--- config.mk ---
export PLATFORM = ihp-sg13g2
export DESIGN_NAME = pattern_frame_tx
export DESIGN_NICKNAME = d
export VERILOG_FILES = /design/src/rtl/pattern_frame_pkg.sv /design/src/rtl/pattern_stuff_ctl.sv /design/src/rtl/pattern_frame_tx.sv
export SDC_FILE = /design/constraint.sdc
export NUM_CORES = 1
export LEC_CHECK = 0
export BUFFER_PORTS_ARGS = -buffer_cell sg13g2_buf_4
export CAP_MARGIN = 20
export CORE_MARGIN = 35
export CORE_UTILIZATION = 45
export CTS_CLUSTER_SIZE = 8
export DETAILED_ROUTE_END_ITERATION = 7
export PLACE_DENSITY = 0.66
export SLEW_MARGIN = 20
export SYNTH_ARGS = -nofsm -noshare
export SYNTH_HDL_FRONTEND = slang
export SYNTH_SLANG_ARGS = --single-unit
--- constraint.sdc ---
create_clock -name clk -period 3.4 [get_ports clk]
set_clock_uncertainty 0.2 [all_clocks]
set_input_delay 0.17 -clock clk [delete_from_list [all_inputs] [get_ports clk]]
set_output_delay 0.17 -clock clk [all_outputs]
set_load 0.05 [all_outputs]
--- src/rtl/pattern_frame_pkg.sv ---
// Shared types and defaults for the 1011 pattern frame transmitter and its detector.
// The optional BIT_STUFF_EN build adds the STUFF state; the enum carries it in every build.
package pattern_frame_pkg;

  localparam int PAT_W_DEFAULT = 4;
  localparam logic [PAT_W_DEFAULT-1:0] PATTERN_DEFAULT = 4'b1011;

  typedef enum logic [2:0] {
    IDLE,
    PREAMBLE,
    PAYLOAD,
    STUFF,
    GAP
  } tx_state_t;

  function automatic int max3(input int a, input int b, input int c);
    int m;
    m = (a > b) ? a : b;
    return (m > c) ? m : c;
  endfunction

endpackage

--- src/rtl/pattern_stuff_ctl.sv ---
// History of the last PAT_W-1 transmitted bits and the stuff-needed comparator.
// Only instantiated when BIT_STUFF_EN is defined.
module pattern_stuff_ctl
  import pattern_frame_pkg::*;
#(
  parameter int                PAT_W   = PAT_W_DEFAULT,
  parameter logic [PAT_W-1:0]  PATTERN = PATTERN_DEFAULT
) (
  input  logic clk_i,
  input  logic rst_ni,
  input  logic load_i,
  input  logic bit_i,
  output logic stuff_o
);

  localparam int HW = PAT_W - 1;

  logic [HW-1:0] hist_q, hist_d;

  always_comb begin
    hist_d = hist_q;
    if (load_i) begin
      hist_d = (hist_q << 1) | HW'(bit_i);
    end
  end

  always_ff @(posedge clk_i or negedge rst_ni) begin
    if (!rst_ni) begin
      hist_q <= '0;
    end else begin
      hist_q <= hist_d;
    end
  end

  // A match means the next bit would complete PATTERN if it equalled PATTERN[0].
  assign stuff_o = (hist_q == PATTERN[PAT_W-1:1]);

endmodule

--- src/rtl/pattern_frame_tx.sv ---
// Serial frame transmitter: preamble, MSB-first payload, then an idle gap.
// Define BIT_STUFF_EN to insert stuff bits so PATTERN never recurs inside the payload.
module pattern_frame_tx
  import pattern_frame_pkg::*;
#(
  parameter int               DATA_W  = 8,
  parameter int               PAT_W   = PAT_W_DEFAULT,
  parameter logic [PAT_W-1:0] PATTERN = PATTERN_DEFAULT,
  parameter int               GAP     = 1
) (
  input  logic              clk,
  input  logic              rst,
  input  logic [DATA_W-1:0] data_in,
  input  logic              in_valid,
  output logic              in_ready,
  output logic              sequence_out,
  output logic              frame_active,
  output logic              done
);

  localparam int CNT_W = $clog2(max3(PAT_W, DATA_W, GAP) + 1);
  localparam int FRM_W = PAT_W + DATA_W;

  tx_state_t        state_q, state_d;
  logic [CNT_W-1:0] cnt_q, cnt_d;
  logic [CNT_W-1:0] next_data_cnt;
  logic [FRM_W-1:0] shift_q, shift_d;
  logic             seq_q, seq_d;
  logic             active_q, active_d;
  logic             done_q, done_d;
  logic             ready_q, ready_d;

`ifdef BIT_STUFF_EN
  logic stuff_need;

  pattern_stuff_ctl #(
    .PAT_W   (PAT_W),
    .PATTERN (PATTERN)
  ) u_stuff_ctl (
    .clk_i   (clk),
    .rst_ni  (rst),
    .load_i  (active_d),
    .bit_i   (seq_d),
    .stuff_o (stuff_need)
  );
`endif

  // cnt_q holds the bits still to come in the current phase; the GAP state
  // is named through the package because the GAP parameter shadows it here.
  always_comb begin
    state_d       = state_q;
    cnt_d         = cnt_q;
    shift_d       = shift_q;
    seq_d         = 1'b0;
    active_d      = 1'b0;
    done_d        = 1'b0;
    ready_d       = 1'b0;
    next_data_cnt = (state_q == PREAMBLE) ? CNT_W'(DATA_W - 1) : cnt_q - 1'b1;

    case (state_q)
      IDLE: begin
        ready_d = 1'b1;
        if (in_valid && ready_q) begin
          state_d  = PREAMBLE;
          shift_d  = {PATTERN, data_in} << 1;
          seq_d    = PATTERN[PAT_W-1];
          active_d = 1'b1;
          ready_d  = 1'b0;
          cnt_d    = CNT_W'(PAT_W - 1);
        end
      end

      PREAMBLE, PAYLOAD: begin
        active_d = 1'b1;
        if (state_q == PAYLOAD && cnt_q == '0) begin
          state_d  = pattern_frame_pkg::GAP;
          cnt_d    = CNT_W'(GAP - 1);
          active_d = 1'b0;
        end else if (state_q == PREAMBLE && cnt_q != '0) begin
          seq_d   = shift_q[FRM_W-1];
          shift_d = shift_q << 1;
          cnt_d   = cnt_q - 1'b1;
`ifdef BIT_STUFF_EN
        end else if (stuff_need) begin
          state_d = STUFF;
          seq_d   = ~PATTERN[0];
          cnt_d   = next_data_cnt;
`endif
        end else begin
          state_d = PAYLOAD;
          seq_d   = shift_q[FRM_W-1];
          shift_d = shift_q << 1;
          cnt_d   = next_data_cnt;
          done_d  = (next_data_cnt == '0);
        end
      end

`ifdef BIT_STUFF_EN
      STUFF: begin
        active_d = 1'b1;
        state_d  = PAYLOAD;
        seq_d    = shift_q[FRM_W-1];
        shift_d  = shift_q << 1;
        done_d   = (cnt_q == '0);
      end
`endif

      pattern_frame_pkg::GAP: begin
        if (cnt_q == '0) begin
          state_d = IDLE;
          ready_d = 1'b1;
        end else begin
          cnt_d = cnt_q - 1'b1;
        end
      end

      default: begin
        state_d = IDLE;
        ready_d = 1'b1;
      end
    endcase
  end

  always_ff @(posedge clk or negedge rst) begin
    if (!rst) begin
      state_q  <= IDLE;
      cnt_q    <= '0;
      shift_q  <= '0;
      seq_q    <= 1'b0;
      active_q <= 1'b0;
      done_q   <= 1'b0;
      ready_q  <= 1'b1;
    end else begin
      state_q  <= state_d;
      cnt_q    <= cnt_d;
      shift_q  <= shift_d;
      seq_q    <= seq_d;
      active_q <= active_d;
      done_q   <= done_d;
      ready_q  <= ready_d;
    end
  end

  assign sequence_out = seq_q;
  assign frame_active = active_q;
  assign done         = done_q;
  assign in_ready     = ready_q;

endmodule

# ---- Word level (Yosys, flattened, before mapping)
# Index checks and enable logic that the tools add are counted.
dict set report classes {
  n_eq_ne 8
  magnitude_cmp 0
  n_mux 25
  add_sub_neg 1
  n_mul 0
  bitwise_logic 0
  shift 0
  div 0
  n_reduce_logical 13
}
# cell n
set ops {}
lappend ops {{12-bit two-way mux} 2}
lappend ops {{12-bit case mux with 2 select lines} 1}
lappend ops {{4-bit two-way mux} 5}
lappend ops {{3-bit two-way mux} 4}
lappend ops {{4-bit case mux with 3 select lines} 1}
lappend ops {{3-bit case mux with 3 select lines} 1}
lappend ops {{3-bit AND reduction} 3}
lappend ops {{4-bit logical NOT} 2}
lappend ops {{1-bit two-way mux} 8}
lappend ops {{2-bit inequality test (second input constant)} 4}
lappend ops {{1-bit case mux with 2 select lines} 2}
lappend ops {{4-bit nonzero test} 1}
lappend ops {{4-bit by 1-bit subtractor with 4-bit output (second input constant)} 1}
lappend ops {{3-bit by 1-bit == test with 1-bit output (second input constant)} 1}
lappend ops {{3-bit by 2-bit == test with 1-bit output (second input constant)} 1}
lappend ops {{3-bit == test (second input constant)} 1}
lappend ops {{1-bit logical AND} 3}
lappend ops {{3-bit logical NOT} 1}
lappend ops {{3-bit inequality test (second input constant)} 1}
lappend ops {{1-bit case mux with 3 select lines} 1}
lappend ops {{3-bit nonzero test} 1}
lappend ops {{2-bit nonzero test} 1}
lappend ops {{2-bit OR reduction} 1}
dict set report totals {
  out_inout_bits 4
  word_cells 54
  memories 0
  ramBits 0
  latch_bits 0
  inputBits 11
  register_bits 23
  romBits 0
}

# ---- Logic depth before layout (Yosys ltp)
# Gate-level depths: netlist (run 1).
dict set report depth {
  word_depth 6
  depth_mapped 7
  mapped_depth_nobuf 5
}

# ---- Least setup slack after synthesis (run 1)
# No wires, ideal clock.
dict set report synth_timing {
  kind {register to register}
  from {reg cnt_q[2]}
  to {reg shift_q[4]}
  setup_time_ns 0.122
  arrival_ns 0.929
  path_stages_with_launch 6
  n_path_buf 1
  required_ns 3.078
  slack_ns 2.149
  period_less_slack_ns 1.251
  path_cell_list {dfrbpq_1 -> nor4_2 -> nor3_2 -> a21oi_2 -> buf_8 -> mux2_1}
}
dict set report synth_via {
  elab_chain_len 4
}
# element line
set synth_rtl {}
lappend synth_rtl {{start, declared} pattern_frame_tx.sv:25} ;# logic [CNT_W-1:0] cnt_q, cnt_d;
lappend synth_rtl {{start signal, assigned} pattern_frame_tx.sv:135} ;# cnt_q <= cnt_d;
lappend synth_rtl {{4-bit logical NOT} pattern_frame_tx.sv:75} ;# if (state_q == PAYLOAD && cnt_q == '0) begin
lappend synth_rtl {{1-bit logical AND} pattern_frame_tx.sv:75}
lappend synth_rtl {{2-bit inequality test (no line)} --}
lappend synth_rtl {{3-bit AND reduction (no line)} --}
lappend synth_rtl {{end signal, assigned} pattern_frame_tx.sv:136} ;# shift_q <= shift_d;
lappend synth_rtl {{end, declared} pattern_frame_tx.sv:27} ;# logic [FRM_W-1:0] shift_q, shift_d;
# No other way between the ends.
# A chain may end at the register's enable or synchronous reset.

# ---- Worst setup path after layout (run 1)
dict set report layout_timing {
  from {reg cnt_q[0]}
  to {reg shift_q[3]}
}
# Same word-level chain as after synthesis.

==> metrics, run 1 <==
initial antenna violation count 0; RePlAce Congestion 0.493; mapped cell area 1980 sq um; largest net degree at the start of global routing 9; post-layout min period 1.54 ns; slowest library cell on the worst path nor4_2; VDD IR max 5.59 mV; Cell Pwr Density 463 nW/um^2; drt via density 5.84; Setup CP Type reg -> reg; Least-Margin Pin Slew 0.311 ns; Synth top area share 54.6%; post-DR wirelength/cell 24.0 um; final hold vios 0; NumNets Final 139; most frequent cells in the layout dfrbpq_1, inv_1, buf_4, mux2_1, nor2_1; max-fanout violation count 0; worst skew pair latency 0.20 ns; delay-heaviest family, CP simple AND/OR/NAND/NOR gates; arrival time at the worst endpoint 1.43 ns; length of the first detailed-routing pass in iterations 3; Metal4 WL 27 um; crit start category register; synth top area cells dfrbpq_1, mux2_1, mux2_2; clock root buffer buf_2; final core occ 56.7%; CP bufs+invs 1; I/O Buffers 14; Yosys top cell by area dfrbpq_1; Critical Path Fanout Max 8; Worst slew margin 87.6%; Die W 136 um; Area Growth Syn to Fin 14.1%; Routed WL 3070 um; max-cap violations 0; num rows 16; total power 1.04 mW; Synth Instances 103; well tap count 0; TritonCTS Buffers 5; detailed-route via count 748; Worst Setup End Kind register; 1st-iter DRT viols 18; CTS tree built; Clock transition at path regs 0.07 ns; fmax 648 MHz; Hold WC Path Type in -> reg; Final TNS setup 0 ns; post-synthesis sequential area ratio 54.6%; crit-path cells nor4_2, nor3_2, a21oi_2, buf_1, mux2_2; top layer in use Metal4; GR Overflow Total 0; # DRC 0; Final ANT Viol Nets 0; postcts setup bufs 0; final slew viol count 0; Largest stage delay, worst path 0.29 ns; status finished, final reports clean; Starting Density 49.7%; die height 136 um; share of cells above drive strength 1 24.2%; vias in the first global route 773; Synth Register Bits 22; post-synth cell types 24; post-DP HPWL 2420 um; num ports 15; pre-CTS setup slack 1.86 ns; global-route wire length before repair 4720 um; htree depth 2; CTS resizes 0; WL Metal2 1570 um; CTS Sinks 22; most common cell after layout, fill and taps aside dfrbpq_1; worst setup margin 1.86 ns; synth warn 1; Leakage 122 nW; Antenna diodes 0; CP required 3.29 ns; Tot GR Track Use 2.38%; RSZ-0062 raised after global routing false; clk buf depth 2; period utilization 45.4%; Die ar. 18600 sq um; setup violators final 0; core area 3980 sq um; Post-Syn Area per Cell 19.2 sq um; Metal3 WL 1470 um; Mapped Nets 114
-- cell type report --
class	count	area [sq um]
clock buffers	5	45.4
clock inverters	2	10.9
fillers	211	1720
inverters	15	81.6
multi-input cells	64	784
flip-flops and latches	22	1080
repair buffers	20	256
-- path summary, 6_finish.rpt --
path,from,end,slack [ns],depth (start not counted)
setup / recovery,cnt_q[0],shift_q[3],1.86,5
hold / removal,data_in[0],shift_q[1],0.03,4
setup reg to reg,cnt_q[0],shift_q[3],1.86,5
hold reg to reg,cnt_q[3],cnt_q[3],0.10,2
max in group asynchronous,rst,state_q[2],2.36,3
min in group asynchronous,rst,shift_q[2],0.35,2
-- state kept, by name, summed over array words and instances (netlist names) --
| signal | flops |
|---|---|
| cnt_q | 4 |
| done | 1 |
| frame_active | 1 |
| in_ready | 1 |
| sequence_out | 1 |
| shift_q | 11 |
| state_q | 3 |
-- where the power goes --
part | internal (mW) | switching, mW
clock network | 0.0312 | 0.0542
registers | 0.505 | 0.0420
logic | 0.216 | 0.195
-- cell usage after synthesis (all sizes together) --
cell type and number:
nand2b 6, nand3 1, a221oi 1, or3 1, a21oi 8, buf 2
inv 15, nor3 3, mux2 16, a22oi 5, a21o 1, or2 3
nor4 2, nand2 4, nand3b 2, nor2 9, o21ai 2, dfrbpq 22
-- logic make-up (layout without fill, tap and decap cells) --
logic type             count (synthesis)  after routing  share of synthesized area, %
buffers and inverters                 17             42                          5.79
AOI/OAI and AO/OA                     17             17                          9.27
and+or+nand+nor                       31             31                          15.2
DFF                                   22             22                          54.6
muxes                                 16             16                          15.2
-- metrics by stage --
stage | hold WS (ns) | instance area (sq um) | cells
2_1_floorplan | 0.0639 | 1980 | 103
3_3_place_gp | 0.0860 | 2180 | 120
3_5_place_dp | 0.0886 | 2180 | 120
5_1_grt | 0.0171 | 2260 | 128
6_report | 0.0341 | 2260 | 128
4_1_cts | 0.0302 | 2260 | 128
-- worst register-to-register path, stage by stage, from the launching register on --
cell and delay, ns:
dfrbpq_1 0.23, nor4_2 0.29, nor3_2 0.13, a21oi_2 0.13
buf_1 0.23, mux2_2 0.22
-- routing by layer --
| layer | track usage, % | up-vias |
|---|---|---|
| Metal1 | - | 416 |
| Metal2 | 5.41 | 326 |
| Metal3 | 4.23 | 6 |
| Metal4 | 0 | 0 |
| Metal5 | 0 | - |
-- timing repair --
action                                 in CTS  in global routing
endpoints found under the hold margin       6                  0
setup endpoints to repair                   0                  0
hold buffers                                1                  0
(Power assumes the default switching activity.)
==> run 2, diff against run 1 <==
--- a/config.mk
+++ b/config.mk
@@ -5,13 +5,14 @@
 export SDC_FILE = /design/constraint.sdc
 export NUM_CORES = 1
 export LEC_CHECK = 0
+export ABC_AREA = 1
 export BUFFER_PORTS_ARGS = -buffer_cell sg13g2_buf_4
 export CAP_MARGIN = 20
 export CORE_MARGIN = 35
 export CORE_UTILIZATION = 45
 export CTS_CLUSTER_SIZE = 8
 export DETAILED_ROUTE_END_ITERATION = 7
-export PLACE_DENSITY = 0.66
+export PLACE_DENSITY = 0.68
 export SLEW_MARGIN = 20
 export SYNTH_ARGS = -nofsm -noshare
 export SYNTH_HDL_FRONTEND = slang
==> constraint.sdc (replaced) <==
create_clock -name clk -period 1.25 [get_ports clk]
set_clock_uncertainty 0.2 [all_clocks]
set_input_delay 0.0625 -clock clk [delete_from_list [all_inputs] [get_ports clk]]
set_output_delay 0.0625 -clock clk [all_outputs]
set_load 0.05 [all_outputs]
==> run 2 against run 1 <==
  * Setup slack got worse by 1.8 ns
  * Area after synthesis increased by 10%
  * Total power increased to 3.0 times the previous value
  * Sequential power increased to 2.8 times the previous value
  * Clock power increased to 3.6 times the previous value
  * Critical path depth increased by 3
  * First-iteration DRC count decreased by 28%
  * Cell count increased by 45%
  * Critical endpoint is now shift_q[11]
==> metrics, run 2 <==
Final ANT Viol Nets 0; length of the first detailed-routing pass in iterations 4; Setup CP Type reg -> reg; RePlAce Congestion 0.484; VDD IR max 10.6 mV; I/O Buffers 14; # DRC 0; NumNets Final 196; Cell Pwr Density 1160 nW/um^2; CP bufs+invs 2; Yosys top cell by area dfrbpq_1; Starting Density 48.8%; Clock transition at path regs 0.04 ns; CP required 1.12 ns; num ports 15; initial antenna violation count 0; filler instances 228; crit start category register; pre-CTS setup slack 0.0163 ns; Routed WL 3750 um; num rows 17; placed instance count 166; global-route wire length before repair 5920 um; Die W 140 um; top cells by count, synth nand2_1, dfrbpq_1, nand2_2; post-synth cell types 19; Area Growth Syn to Fin 23.0%; max-cap violations 0; slowest library cell on the worst path dfrbpq_2; setup violators final 0; final slew viol count 0; period utilization 95.2%; Mapped Nets 157; worst skew pair latency 0.19 ns; synth top area cells dfrbpq_1, nand2_1, nand2_2; mapped cell area 2180 sq um; detailed-route via count 979; Placed Area 2420 sq um; post-layout min period 1.19 ns; well tap count 0; max FFs per register 11; Regs by FF count shift_q: 11 flops, cnt_q: 4 flops, state_q: 3 flops; most frequent cells in the layout nand2_1, nand2_2, buf_4, dfrbpq_1, nor2_1; Metal4 WL 84 um; status finished, final reports clean; Worst Setup End Kind register; Least-Margin Pin Slew 0.222 ns; most frequent cell on the critical path nand2_2; Hold WC Path Type in -> reg; largest net degree at the start of global routing 9; final hold vios 0; most flop-heavy register shift_q; Leakage 132 nW; Largest stage delay, worst path 0.22 ns; Metal3 WL 1710 um; Layout Cells excl Fill 185; post-route cell area 2690 sq um; CTS tree built; share of cells above drive strength 1 34.1%; CTS Sinks 22; delay-heaviest family, CP simple AND/OR/NAND/NOR gates; htree depth 2; clk buf depth 2; Synth Register Bits 22; Post-Syn Area per Cell 15.0 sq um; fmax 840 MHz; Worst slew margin 91.2%; Tot GR Track Use 2.67%; clock root buffer buf_4; post-DR wirelength/cell 20.2 um; drt via density 5.29; Antenna diodes 0; crit-path cells inv_4, nand3_1, nor2_2, nor2_2, nand2_2, buf_4, nand2_2, nand2_2; Synth top area share 49.4%; Die ar. 19500 sq um; synth warn 1; max-fanout violation count 0; Seq. cell area 1080 sq um; worst setup margin 0.0599 ns; Critical Path Fanout Max 7; arrival time at the worst endpoint 1.06 ns; post-DP HPWL 2970 um; Top FF cell, synth dfrbpq_1; post-synthesis sequential area ratio 49.4%; most common cell after layout, fill and taps aside nand2_1; Final TNS setup 0 ns; Synth Instances 146; 1st-iter DRT viols 13; WL Metal2 1950 um; die height 140 um; TritonCTS Buffers 5; area of the multi-input gates 1000 sq um; vias in the first global route 1009; core area 4470 sq um; GR Overflow Total 0; cell with the most instances after synthesis nand2_1; RSZ-0062 raised after global routing false
run 2: changes by cell type after synthesis, sizes merged, moves of 3 or more:
cell and change:
nand2 +63, mux2 -16, nor2 +10, nand2b -6, a22oi -5, inv -3, nand3 +3, or2 -3
run 2: final cells by class:
class                   instances  area share, %
inverters                      12           3.11
flip-flops and latches         22           40.3
repair buffers                 33           16.1
clock inverters                 2          0.405
multi-input cells             111           37.3
clock buffers                   5           2.70
run 2: cells by family after synthesis:
kind of cell	after synthesis	share of synthesized area (%)
compound gates	13	6.32
flops	22	49.4
xor+xnor	2	1.33
simple gates	96	38.1
buf+inv	13	4.90
run 2: power by group:
part / switching (mW) / internal, mW / total [mW]
Sequential: 0.139 / 1.39 / 1.53
Combinational: 0.781 / 0.493 / 1.27
Clock: 0.152 / 0.152 / 0.304
run 2: tightest hold or removal path, cell delays in order:
cell	delay (ns)
buf_4	0.06
nor2b_1	0.09
nand3_1	0.07
buf_1	0.09
o21ai_1	0.04
run 2: layer usage:
layer | vias up | GRT usage [%] | share of wire, %
Metal3 | 14 | 4.44 | 46
Metal5 | - | 0 | 0
Metal1 | 544 | - | -
Metal2 | 421 | 6.42 | 52
Metal4 | 0 | 0 | 2.2
run 2: worst paths after layout:
check                      startpoint  slack [ns]           end  cells after the start
hold / removal               in_valid        0.06  sequence_out                      5
setup reg to reg           state_q[2]        0.06   shift_q[11]                      8
min in group asynchronous         rst        0.23  frame_active                      2
hold reg to reg            shift_q[8]        0.10    shift_q[8]                      2
max in group asynchronous         rst        0.33    shift_q[9]                      3
setup / recovery           state_q[2]        0.06   shift_q[11]                      8
run 2: timing repair:
action                     CTS  global route
pin swaps                    1             3
setup endpoints to repair    2            13
hold endpoints to repair    10             0
setup buffers                0             3
resized for setup            0             6
hold buffers                 9             0
run 2: metrics by stage:
step / total power [mW] / hold WS (ns) / util (%)
2_1_floorplan: 2.47 / -0.0405 / -
3_3_place_gp: 2.73 / 0.0571 / 54.1
3_5_place_dp: 2.78 / 0.0566 / 54.1
4_1_cts: 3.10 / 0.0433 / 59.3
5_1_grt: 3.30 / 0.0817 / 60.0
6_report: 3.11 / 0.0608 / 60.0
==> run 3, diff against run 2 <==
--- a/config.mk
+++ b/config.mk
@@ -10,9 +10,10 @@
 export CAP_MARGIN = 20
 export CORE_MARGIN = 35
 export CORE_UTILIZATION = 45
+export CTS_BUF_LIST = sg13g2_buf_4 sg13g2_buf_8
 export CTS_CLUSTER_SIZE = 8
 export DETAILED_ROUTE_END_ITERATION = 7
-export PLACE_DENSITY = 0.68
+export PLACE_DENSITY = 0.65
 export SLEW_MARGIN = 20
 export SYNTH_ARGS = -nofsm -noshare
 export SYNTH_HDL_FRONTEND = slang
==> constraint.sdc (replaced) <==
create_clock -name clk -period 1.13 [get_ports clk]
set_clock_uncertainty 0.2 [all_clocks]
set_input_delay 0.0565 -clock clk [delete_from_list [all_inputs] [get_ports clk]]
set_output_delay 0.0565 -clock clk [all_outputs]
set_load 0.05 [all_outputs]
==> run 3 against run 2 <==
  * Clock power grew 15%
  * Combinational power increased by 35%
  * Routed wire length is 1.0% higher
  * Flip-flop and latch count is the same
  * Die area stayed put
  * Sequential share of layout area decreased by 2.7 points
  * Non-clock buffer count is 18 higher
  * Clock-buffer cell count did not move
  * Global-route usage hardly changed
  * Critical path type unchanged
  * Largest cell class unchanged
  * Largest power group is now combinational cells
  * Highest routed layer unchanged
==> metrics, run 3 (synthesis gave the netlist of run 2 again) <==
most common cell after layout, fill and taps aside nand2_1; drt via density 5.13; die height 140 um; period utilization 99.0%; CTS tree built; placed instance count 181; 1st-iter DRT viols 21; Setup CP Type reg -> reg; Leakage 120 nW; Tot GR Track Use 2.71%; I/O Buffers 14; RSZ-0062 raised after global routing true; htree depth 2; setup violators final 0; Seq. cell area 1080 sq um; CTS Sinks 22; RePlAce Congestion 0.480; Die W 140 um; max-cap violations 0; reg-to-reg setup timing slack 0.01 ns; vias in the first global route 1110; max-fanout violation count 0; Final TNS setup 0 ns; clk buf depth 2; Metal3 WL 1780 um; clock root buffer buf_4; CP endpoint shift_q[2]; CP required 1.01 ns; Least-Margin Pin Slew 0.186 ns; max FFs per register 11; crit start category register; global-route wire length before repair 6050 um; initial antenna violation count 0; Layout Cells excl Fill 203; Antenna diodes 0; fmax 894 MHz; num rows 17; final slew viol count 0; WL Metal2 1930 um; detailed-route via count 1042; area of the multi-input gates 1030 sq um; Hold WC Path Type in -> reg; post-DR wirelength/cell 18.6 um; Routed WL 3780 um; CP startpoint state_q[2]; core area 4470 sq um; Worst slew margin 92.6%; total power 3.73 mW; Final ANT Viol Nets 0; arrival time at the worst endpoint 1.00 ns; R2R Path Start state_q[2]; well tap count 0; NumNets Final 214; worst skew pair latency 0.19 ns; R2R cell count 9; top layer in use Metal4; Cell Pwr Density 1300 nW/um^2; most frequent cells in the layout nand2_1, nand2_2, buf_1, buf_4, dfrbpq_1; post-DP HPWL 2950 um; RR Endpoint shift_q[2]; Clock transition at path regs 0.05 ns; num ports 15; Area Growth Syn to Fin 32.0%; status finished, final reports clean; hold_ws 0.0439 ns; Worst Setup End Kind register; most flop-heavy register shift_q; post-layout min period 1.12 ns; final core occ 64.4%; GR Overflow Total 0; Starting Density 48.8%; TritonCTS Buffers 5; Regs by FF count shift_q: 11 flops, cnt_q: 4 flops, state_q: 3 flops; # DRC 0; VDD IR max 13.7 mV; Critical Path Fanout Max 8; filler instances 232; length of the first detailed-routing pass in iterations 4; Die ar. 19500 sq um; share of cells above drive strength 1 36.0%; largest net degree at the start of global routing 9; Metal4 WL 78 um; final hold vios 0
[run 3: cell types whose count changed in the layout (fill, tap and decap cells not counted), sizes merged]
cell / previous run / this run
buf: 29 / 47
[run 3: report_power, final]
part	internal, mW	switching [mW]
Combinational	0.741	0.965
Sequential	1.54	0.138
Clock	0.169	0.182
Total	2.45	1.29
[run 3: cell type report]
type,count,share of cell area [%]
sequential,22,37.6
clock inverter,2,0.378
inverter,12,2.90
multi-input combinational,111,35.6
timing repair buffer,51,21.0
clock buffer,5,2.52
[run 3: stage by stage]
| step | area (sq um) | setup WS [ns] |
|---|---|---|
| 6_report | 2880 | 0.0111 |
| 5_1_grt | 2880 | -0.0461 |
| 4_1_cts | 2810 | -0.0107 |
| 3_5_place_dp | 2550 | -0.0364 |
| 3_3_place_gp | 2550 | -0.0180 |
| 2_1_floorplan | 2180 | 0.0288 |
[run 3: how the worst min path moves through the flow]
stage / startpoint / to / slack [ns] / cells after the start
6_report: in_valid / state_q[0] / 0.04 / 5
5_1_grt: in_valid / state_q[0] / 0.08 / 5
4_1_cts: in_valid / state_q[0] / 0.05 / 5
3_5_place_dp: rst / shift_q[5] / 0.06 / 1
3_3_place_gp: rst / shift_q[5] / 0.06 / 1
2_1_floorplan: rst / cnt_q[0] / -0.05 / 0
[run 3: per-layer routing]
metal | track usage, % | vias up
Metal1 | - | 584
Metal2 | 6.28 | 442
Metal3 | 4.69 | 16
Metal4 | 0 | 0
Metal5 | 0 | -
[run 3: timing repair]
action	in CTS	in global routing
pin swaps	3	4
setup endpoints to repair	17	17
setup buffers	2	4
hold endpoints to repair	11	0
resized for setup	4	9
hold buffers	9	0
[run 3: critical path, stage by stage, from the launching register on]
cell and delay [ns]:
dfrbpq_2 0.22, inv_4 0.04, nand3_1 0.08, buf_4 0.10, nor2_2 0.07, buf_2 0.10
a21oi_2 0.04, buf_8 0.10, nand2_2 0.03, nand2_1 0.04
